`src/rtl/mux_scan_ctrl_pkg.sv`:
```
// Shared definitions for the mux scan sequencer: FSM state encoding and default sizes.
// No logic here; pure types and constants.
// Imported by the sequencer top and its channel-finder helper.
package mux_scan_ctrl_pkg;

    localparam int WIDTH_DEF  = 4;
    localparam int SWIDTH_DEF = 3;
    localparam int NCH_DEF    = 1 << SWIDTH_DEF;

    typedef enum logic [1:0] {
        IDLE   = 2'd0,
        SETTLE = 2'd1,
        HOLD   = 2'd2
    } state_t;

endpackage

```
`src/rtl/mux_scan_ctrl_if.sv`:
```
// Downstream beat bus of the scan sequencer: (channel, data) on valid/ready.
// No latency of its own; pure wiring bundle.
// Producer holds m_data/m_ch/m_valid stable while m_ready is low.
interface mux_scan_ctrl_if #(
    parameter int width  = 4,
    parameter int swidth = 3
);
    logic [width-1:0]  m_data;
    logic [swidth-1:0] m_ch;
    logic              m_valid;
    logic              m_ready;

    modport master (output m_data, output m_ch, output m_valid, input m_ready);
    modport slave  (input m_data, input m_ch, input m_valid, output m_ready);
endinterface

```
`src/rtl/mux_scan_ctrl_next_ch_find.sv`:
```
// Finds the lowest set mask bit above cur, and the lowest set mask bit overall.
// Purely combinational, zero cycles.
// No handshake; outputs follow inputs.
module next_ch_find #(
    parameter int swidth = 3,
    parameter int NCH    = 1 << swidth
) (
    input  logic [NCH-1:0]    mask,
    input  logic [swidth-1:0] cur,
    output logic [swidth-1:0] nxt,
    output logic              nxt_found,
    output logic [swidth-1:0] first,
    output logic              first_found
);

    // Scan from the top down so the last hit is the lowest qualifying bit.
    always_comb begin
        nxt         = '0;
        nxt_found   = 1'b0;
        first       = '0;
        first_found = 1'b0;
        for (int i = NCH - 1; i >= 0; i--) begin
            if (mask[i]) begin
                first       = swidth'(i);
                first_found = 1'b1;
                if (i > int'(cur)) begin
                    nxt       = swidth'(i);
                    nxt_found = 1'b1;
                end
            end
        end
    end

endmodule

```
`src/rtl/mux_scan_ctrl.sv`:
```
// Steps the 8:1 mux select over enabled channels and emits each word as a (ch, data) beat.
// start -> sel valid next cycle -> m_valid the cycle after; 1 beat per 2 cycles at full rate.
// Beat and select are frozen in HOLD until m_ready; no beat is ever dropped except on rst.
module mux_scan_ctrl
    import mux_scan_ctrl_pkg::*;
#(
    parameter int width  = WIDTH_DEF,
    parameter int swidth = SWIDTH_DEF,
    parameter int NCH    = 1 << swidth
) (
    input  logic              clk,
    input  logic              rst,
    input  logic              start,
    input  logic              cont,
    input  logic [NCH-1:0]    en_mask,
    output logic [swidth-1:0] sel,
    input  logic [width-1:0]  mux_o,
    output logic              busy,
    output logic              done,
    mux_scan_ctrl_if.master   m
);

    state_t            state;
    logic [NCH-1:0]    mask_q;
    logic [NCH-1:0]    find_mask;
    logic [width-1:0]  data_q;
    logic [swidth-1:0] ch_q;
    logic              valid_q;
    logic [swidth-1:0] nxt;
    logic [swidth-1:0] first;
    logic              nxt_found;
    logic              first_found;

    // In IDLE the first channel must come from the live mask, since mask_q is only loaded on start.
    assign find_mask = (state == IDLE) ? en_mask : mask_q;

    next_ch_find #(.swidth(swidth), .NCH(NCH)) u_find (
        .mask        (find_mask),
        .cur         (sel),
        .nxt         (nxt),
        .nxt_found   (nxt_found),
        .first       (first),
        .first_found (first_found)
    );

    assign busy      = (state != IDLE);
    assign m.m_data  = data_q;
    assign m.m_ch    = ch_q;
    assign m.m_valid = valid_q;

    // Scan FSM with registered select, beat and done pulse.
    always_ff @(posedge clk) begin
        if (rst) begin
            state   <= IDLE;
            sel     <= '0;
            data_q  <= '0;
            ch_q    <= '0;
            valid_q <= 1'b0;
            done    <= 1'b0;
            mask_q  <= '0;
        end else begin
            done <= 1'b0;
            case (state)
                IDLE: begin
                    if (start) begin
                        mask_q <= en_mask;
                        if (first_found) begin
                            sel   <= first;
                            state <= SETTLE;
                        end else begin
                            done <= 1'b1;
                        end
                    end
                end
                SETTLE: begin
                    data_q  <= mux_o;
                    ch_q    <= sel;
                    valid_q <= 1'b1;
                    state   <= HOLD;
                end
                HOLD: begin
                    if (m.m_ready) begin
                        valid_q <= 1'b0;
                        if (nxt_found) begin
                            sel   <= nxt;
                            state <= SETTLE;
                        end else if (cont) begin
                            sel   <= first;
                            state <= SETTLE;
                        end else begin
                            done  <= 1'b1;
                            state <= IDLE;
                        end
                    end
                end
                default: state <= IDLE;
            endcase
        end
    end

endmodule

```
`src/flat_wrapper.sv`:
```
// flat-port wrapper written by rule: the top's interface ports become plain ports
module mux_scan_ctrl_flat import mux_scan_ctrl_pkg::*;
#(
    parameter int width  = WIDTH_DEF,
    parameter int swidth = SWIDTH_DEF,
    parameter int NCH    = 1 << swidth
)
  (clk, rst, start, cont, en_mask, sel, mux_o, busy, done, m_m_data, m_m_ch, m_m_valid, m_m_ready);
  mux_scan_ctrl_if #(.width(width), .swidth(swidth)) m_i ();
  input  logic clk;
  input  logic rst;
  input  logic start;
  input  logic cont;
  input  logic [NCH-1:0] en_mask;
  output logic [swidth-1:0] sel;
  input  logic [width-1:0] mux_o;
  output logic busy;
  output logic done;
  output wire logic [$bits(m_i.m_data)-1:0] m_m_data;
  output wire logic [$bits(m_i.m_ch)-1:0] m_m_ch;
  output wire logic [$bits(m_i.m_valid)-1:0] m_m_valid;
  input wire logic [$bits(m_i.m_ready)-1:0] m_m_ready;
  assign m_m_data = m_i.m_data;
  assign m_m_ch = m_i.m_ch;
  assign m_m_valid = m_i.m_valid;
  assign m_i.m_ready = m_m_ready;
  mux_scan_ctrl #(.width(width), .swidth(swidth), .NCH(NCH)) u_core (.clk(clk), .rst(rst), .start(start), .cont(cont), .en_mask(en_mask), .sel(sel), .mux_o(mux_o), .busy(busy), .done(done), .m(m_i));
endmodule
```
`config.mk`:
```
export PLATFORM = ihp-sg13g2
export DESIGN_NAME = mux_scan_ctrl_flat
export DESIGN_NICKNAME = d
export VERILOG_FILES = /design/src/rtl/mux_scan_ctrl_pkg.sv /design/src/rtl/mux_scan_ctrl_if.sv /design/src/rtl/mux_scan_ctrl_next_ch_find.sv /design/src/rtl/mux_scan_ctrl.sv /design/src/flat_wrapper.sv
export SDC_FILE = /design/constraint.sdc
export NUM_CORES = 1
export LEC_CHECK = 0
export ABC_AREA = 1
export BUFFER_PORTS_ARGS = -buffer_cell sg13g2_buf_2
export CORE_MARGIN = 20
export CORE_UTILIZATION = 60
export DETAILED_ROUTE_END_ITERATION = 16
export HOLD_SLACK_MARGIN = 0.03
export PLACE_DENSITY = 0.87
export REMOVE_ABC_BUFFERS = 1
export SLEW_MARGIN = 0
export SYNTH_ARGS = -nofsm -noshare
export SYNTH_HDL_FRONTEND = slang
export SYNTH_SLANG_ARGS = --single-unit
```
`constraint.sdc`:
```
create_clock -name clk -period 3 [get_ports clk]
set_input_delay 0.45 -clock clk [delete_from_list [all_inputs] [get_ports clk]]
set_output_delay 0.45 -clock clk [all_outputs]
set_load 0.02 [all_outputs]
```
==> results.txt <==
----------------------------------------------------
[Setup path]
  CP cell instances ... nor2_2 > buf_1 > nand2_1 > inv_1 > nand2_2 > nand2_2 > nand2_2 > nand2_1 > nand2_1 > nor2_2
  Depth of the critical timing path with buffers and inverters included ... 10
  Cell type group with the largest total delay on the critical path ... simple AND/OR/NAND/NOR gates
  CP Launch Type ... register
  Delay of the slowest critical-path stage ... ~0.23 ns
  CP Data Arrival Time ... roughly 1.6 ns
  CP Max Fanout ... 8
  Required time of the critical path ... 3.08 ns
  Count of cells along the worst register-to-register path ... 10
  Slowest cell on crit path ... sg13g2_dfrbpq_1
  Setup CP Type ... register to register
  Worst Path Buf+Inv ... 2
  Crit. End Element ... register

[Synth]
  Synthesized flop and latch total ... 22
  Top area cells in the synthesized netlist ... sg13g2_dfrbpq_1 42%, sg13g2_nand2_1 13%, sg13g2_a21oi_1 8.2%
  Most instantiated cells after synthesis ... 47 x sg13g2_nand2_1, 29 x sg13g2_inv_1, 23 x sg13g2_a21oi_1
  Post-synthesis instance area ... roughly 0.0025 mm2
  Most numerous cell in the Yosys netlist ... sg13g2_nand2_1
  Sequential cell area fraction in the yosys report ... 0.423
  Mean cell area of the mapped netlist ... 12.7 um2
  Most common flop cell mapped by yosys ... sg13g2_dfrbpq_1
  Synth Instances ... 201
  Leading area contributor after synthesis ... sg13g2_dfrbpq_1
  Share of the synthesized area in the top cell type ... 0.423
  Library cells used by synthesis ... 22
  Warnings, synthesis ... 1

[STA]
  Count of final max-slew check failures ... 0
  Number of hold violations in the final report ... 0
  Final WS setup ... 1.53 ns
  Max-fanout violation count ... 0
  Final worst path period share ... 0.489
  Transition time at the pin with the least slew margin ... 0.310 ns
  Setup repair after global routing missed its margin ... no
  Minimum period implied by the final worst setup slack ... between 1 and 1.5 ns
  Summed negative setup slack over all endpoints ... 0 ns
  Final setup violation count ... 0
  Worst slew margin relative to its limit ... 0.876
  Achievable frequency ... 682 MHz
  Post-route clock skew ... 0.00400 ns

[Die]
  Number of ports placed on the die boundary ... 30
  Initial Utilization ... 0.650
  Height of the die ... 105 um
  Overall die width ... 105 um
  Tap cell instance count ... 0
  Area of the core ... about 0.0039 mm2
  Die ar. ... 0.0111 mm2
  Row count ... 16

[Placement]
  Cell area after placement ... 0.00295 mm2
  # port buffers ... 29
  Setup WS pre-CTS ... approximately 1.6 ns
  HPWL after DPL ... around 3.9 mm
  Routability congestion estimate from global placement ... 0.493

[Detailed routing]
  Violation count after the first detailed-route iteration ... 63
  DR vias ... 1303
  Average via count per standard cell ... between 5 and 6
  WL Metal2 ... 2.55 mm
  DRC errors left ... 0
  Post-route ant nets ... 0
  Wirelength per Cell ... 17.8 um
  Number of search-and-repair iterations in the first detailed-routing pass ... 6
  Metal3 WL ... ~1.9 mm
  Detailed-route wire length ... 4.62 mm
  Metal4 WL ... 131 um

[Layout]
  Share of post-route cells with drive strength above 1 ... 0.224
  Area used by sequential logic in the layout ... 0.00108 mm2
  Cell area after layout ... ~0.003 mm2
  Final #Nets ... 276
  Area of combinational cells with multiple inputs ... 0.00124 mm2
  Utilization after layout ... 0.768
  Filler Cell Count ... 205
  Layout-stage area growth over the synthesis result ... 18.2%
  Total inserted antenna cells ... 0

[CTS]
  Total clock buffers created by CTS ... 5
  Hold buffers post-CTS ... 0
  Cell chosen for the clock root ... sg13g2_buf_2
  Clock latency reported for the late side of the worst-skew pair ... ~0.20 ns
  CTS HTree Levels ... 2
  Clock net sink count ... 22
  TritonCTS clock tree ... built
  Clock slew seen by the registers of the worst setup and hold paths ... 0.06 ns
  Number of buffers inserted to repair setup after CTS ... 0
  Number of buffers on the longest clock path ... 2
  CTS resizes ... 0

[Global routing]
  Wire length of the first global-routing pass ... 7.78 mm
  Via count of the first global-routing pass ... 1300
  Overall track demand over capacity in global routing ... 0.0651
  Leftover overflow at the end of global routing ... 0
  Maximum number of pins on one net before global-route repair ... 9
  Initial antenna violation count ... 0

[Run]
  Max-Cap Viols ... 0

[Pwr]
  Worst vdd ir ... 0.00257 V
  Power density over the cells ... 227 mW/mm2
  Total Power ... roughly 700 uW
  Leakage ... 68.1 nW

[Run status]
  Status ... finished clean

[Worst hold path]
  Cells on Worst Hold Path ... 2
  Hold Crit Class ... register to register

----------------------------------------------------
==> layout by cell type (no fill, tap or decap), types with 3 or more instances in the layout <==
master            n
sg13g2_a21oi_1   23
sg13g2_buf_2     34
sg13g2_nand3_1    8
sg13g2_nand2b_1   3
sg13g2_nand2b_2   3
sg13g2_buf_1      5
sg13g2_nand2_2   11
sg13g2_nor2_2     5
sg13g2_tiehi     22
sg13g2_o21ai_1   17
sg13g2_dfrbpq_1  22
sg13g2_nor2b_1    4
sg13g2_inv_2      3
sg13g2_nor2_1    13
sg13g2_nand2_1   47
sg13g2_inv_1     31
==> through the flow <==
| step | hold WS (ns) | std cells |
|---|---|---|
| after floorplan | 0.269 | 218 |
| after global placement | 0.285 | 252 |
| after detailed placement | 0.288 | 252 |
| after CTS | 0.306 | 259 |
| after global routing | 0.335 | 259 |
| final | 0.303 | 259 |
==> flip-flops by register name, indices dropped and copies added (netlist names) <==
name	flops
u_core.m.m_ch	3
u_core.m.m_data	4
u_core.sel	3
u_core.done	1
u_core.m.m_valid	1
u_core.state	2
u_core.mask_q	8
==> worst paths after layout <==
path	start	to	slack [ns]
worst max register to register	u_core.state[1]	u_core.sel[0]	1.53
worst min register to register	u_core.mask_q[0]	u_core.mask_q[0]	0.30
worst min-delay path	u_core.mask_q[0]	u_core.mask_q[0]	0.30
worst max-delay path	u_core.state[1]	u_core.sel[0]	1.53
==> area by class of cell <==
type	count	share of cell area
Multi-Input combinational cell	142	0.411
Sequential cell	22	0.358
Timing Repair Buffer	34	0.0995
Inverter	32	0.0597
Tie cell	22	0.0530
Clock buffer	5	0.0151
Clock inverter	2	0.00362
==> worst reg2reg max path, stage delays in order (launching register included) <==
cell	delay (ns)
sg13g2_dfrbpq_1	0.23
sg13g2_nor2_2	0.14
sg13g2_buf_1	0.20
sg13g2_nand2_1	0.20
sg13g2_inv_1	0.20
sg13g2_nand2_2	0.08
sg13g2_nand2_2	0.04
sg13g2_nand2_2	0.09
sg13g2_nand2_1	0.05
sg13g2_nand2_1	0.06
sg13g2_nor2_2	0.05
==> logic make-up after synthesis <==
kind of cell,after synthesis,share of synthesized area
AO/OA/AOI/OAI,42,0.152
flip-flops,22,0.423
other,1,0.00285
AND/OR/NAND/NOR,100,0.333
buffers and inverters,36,0.0883
==> power breakdown <==
group / switching, mW / internal [mW]
clock: 0.0597 / 0.0352
combinational: 0.0953 / 0.0553
sequential: 0.0128 / 0.426
==> routing by layer <==
| layer | GRT usage | share of wire | up-vias |
|---|---|---|---|
| Metal5 | 0 | 0 | - |
| Metal4 | 0.00315 | 0.028 | 0 |
| Metal3 | 0.0940 | 0.42 | 23 |
| Metal2 | 0.175 | 0.55 | 542 |
| Metal1 | - | - | 738 |
No activity file was read; power rests on OpenSTA's default activity.
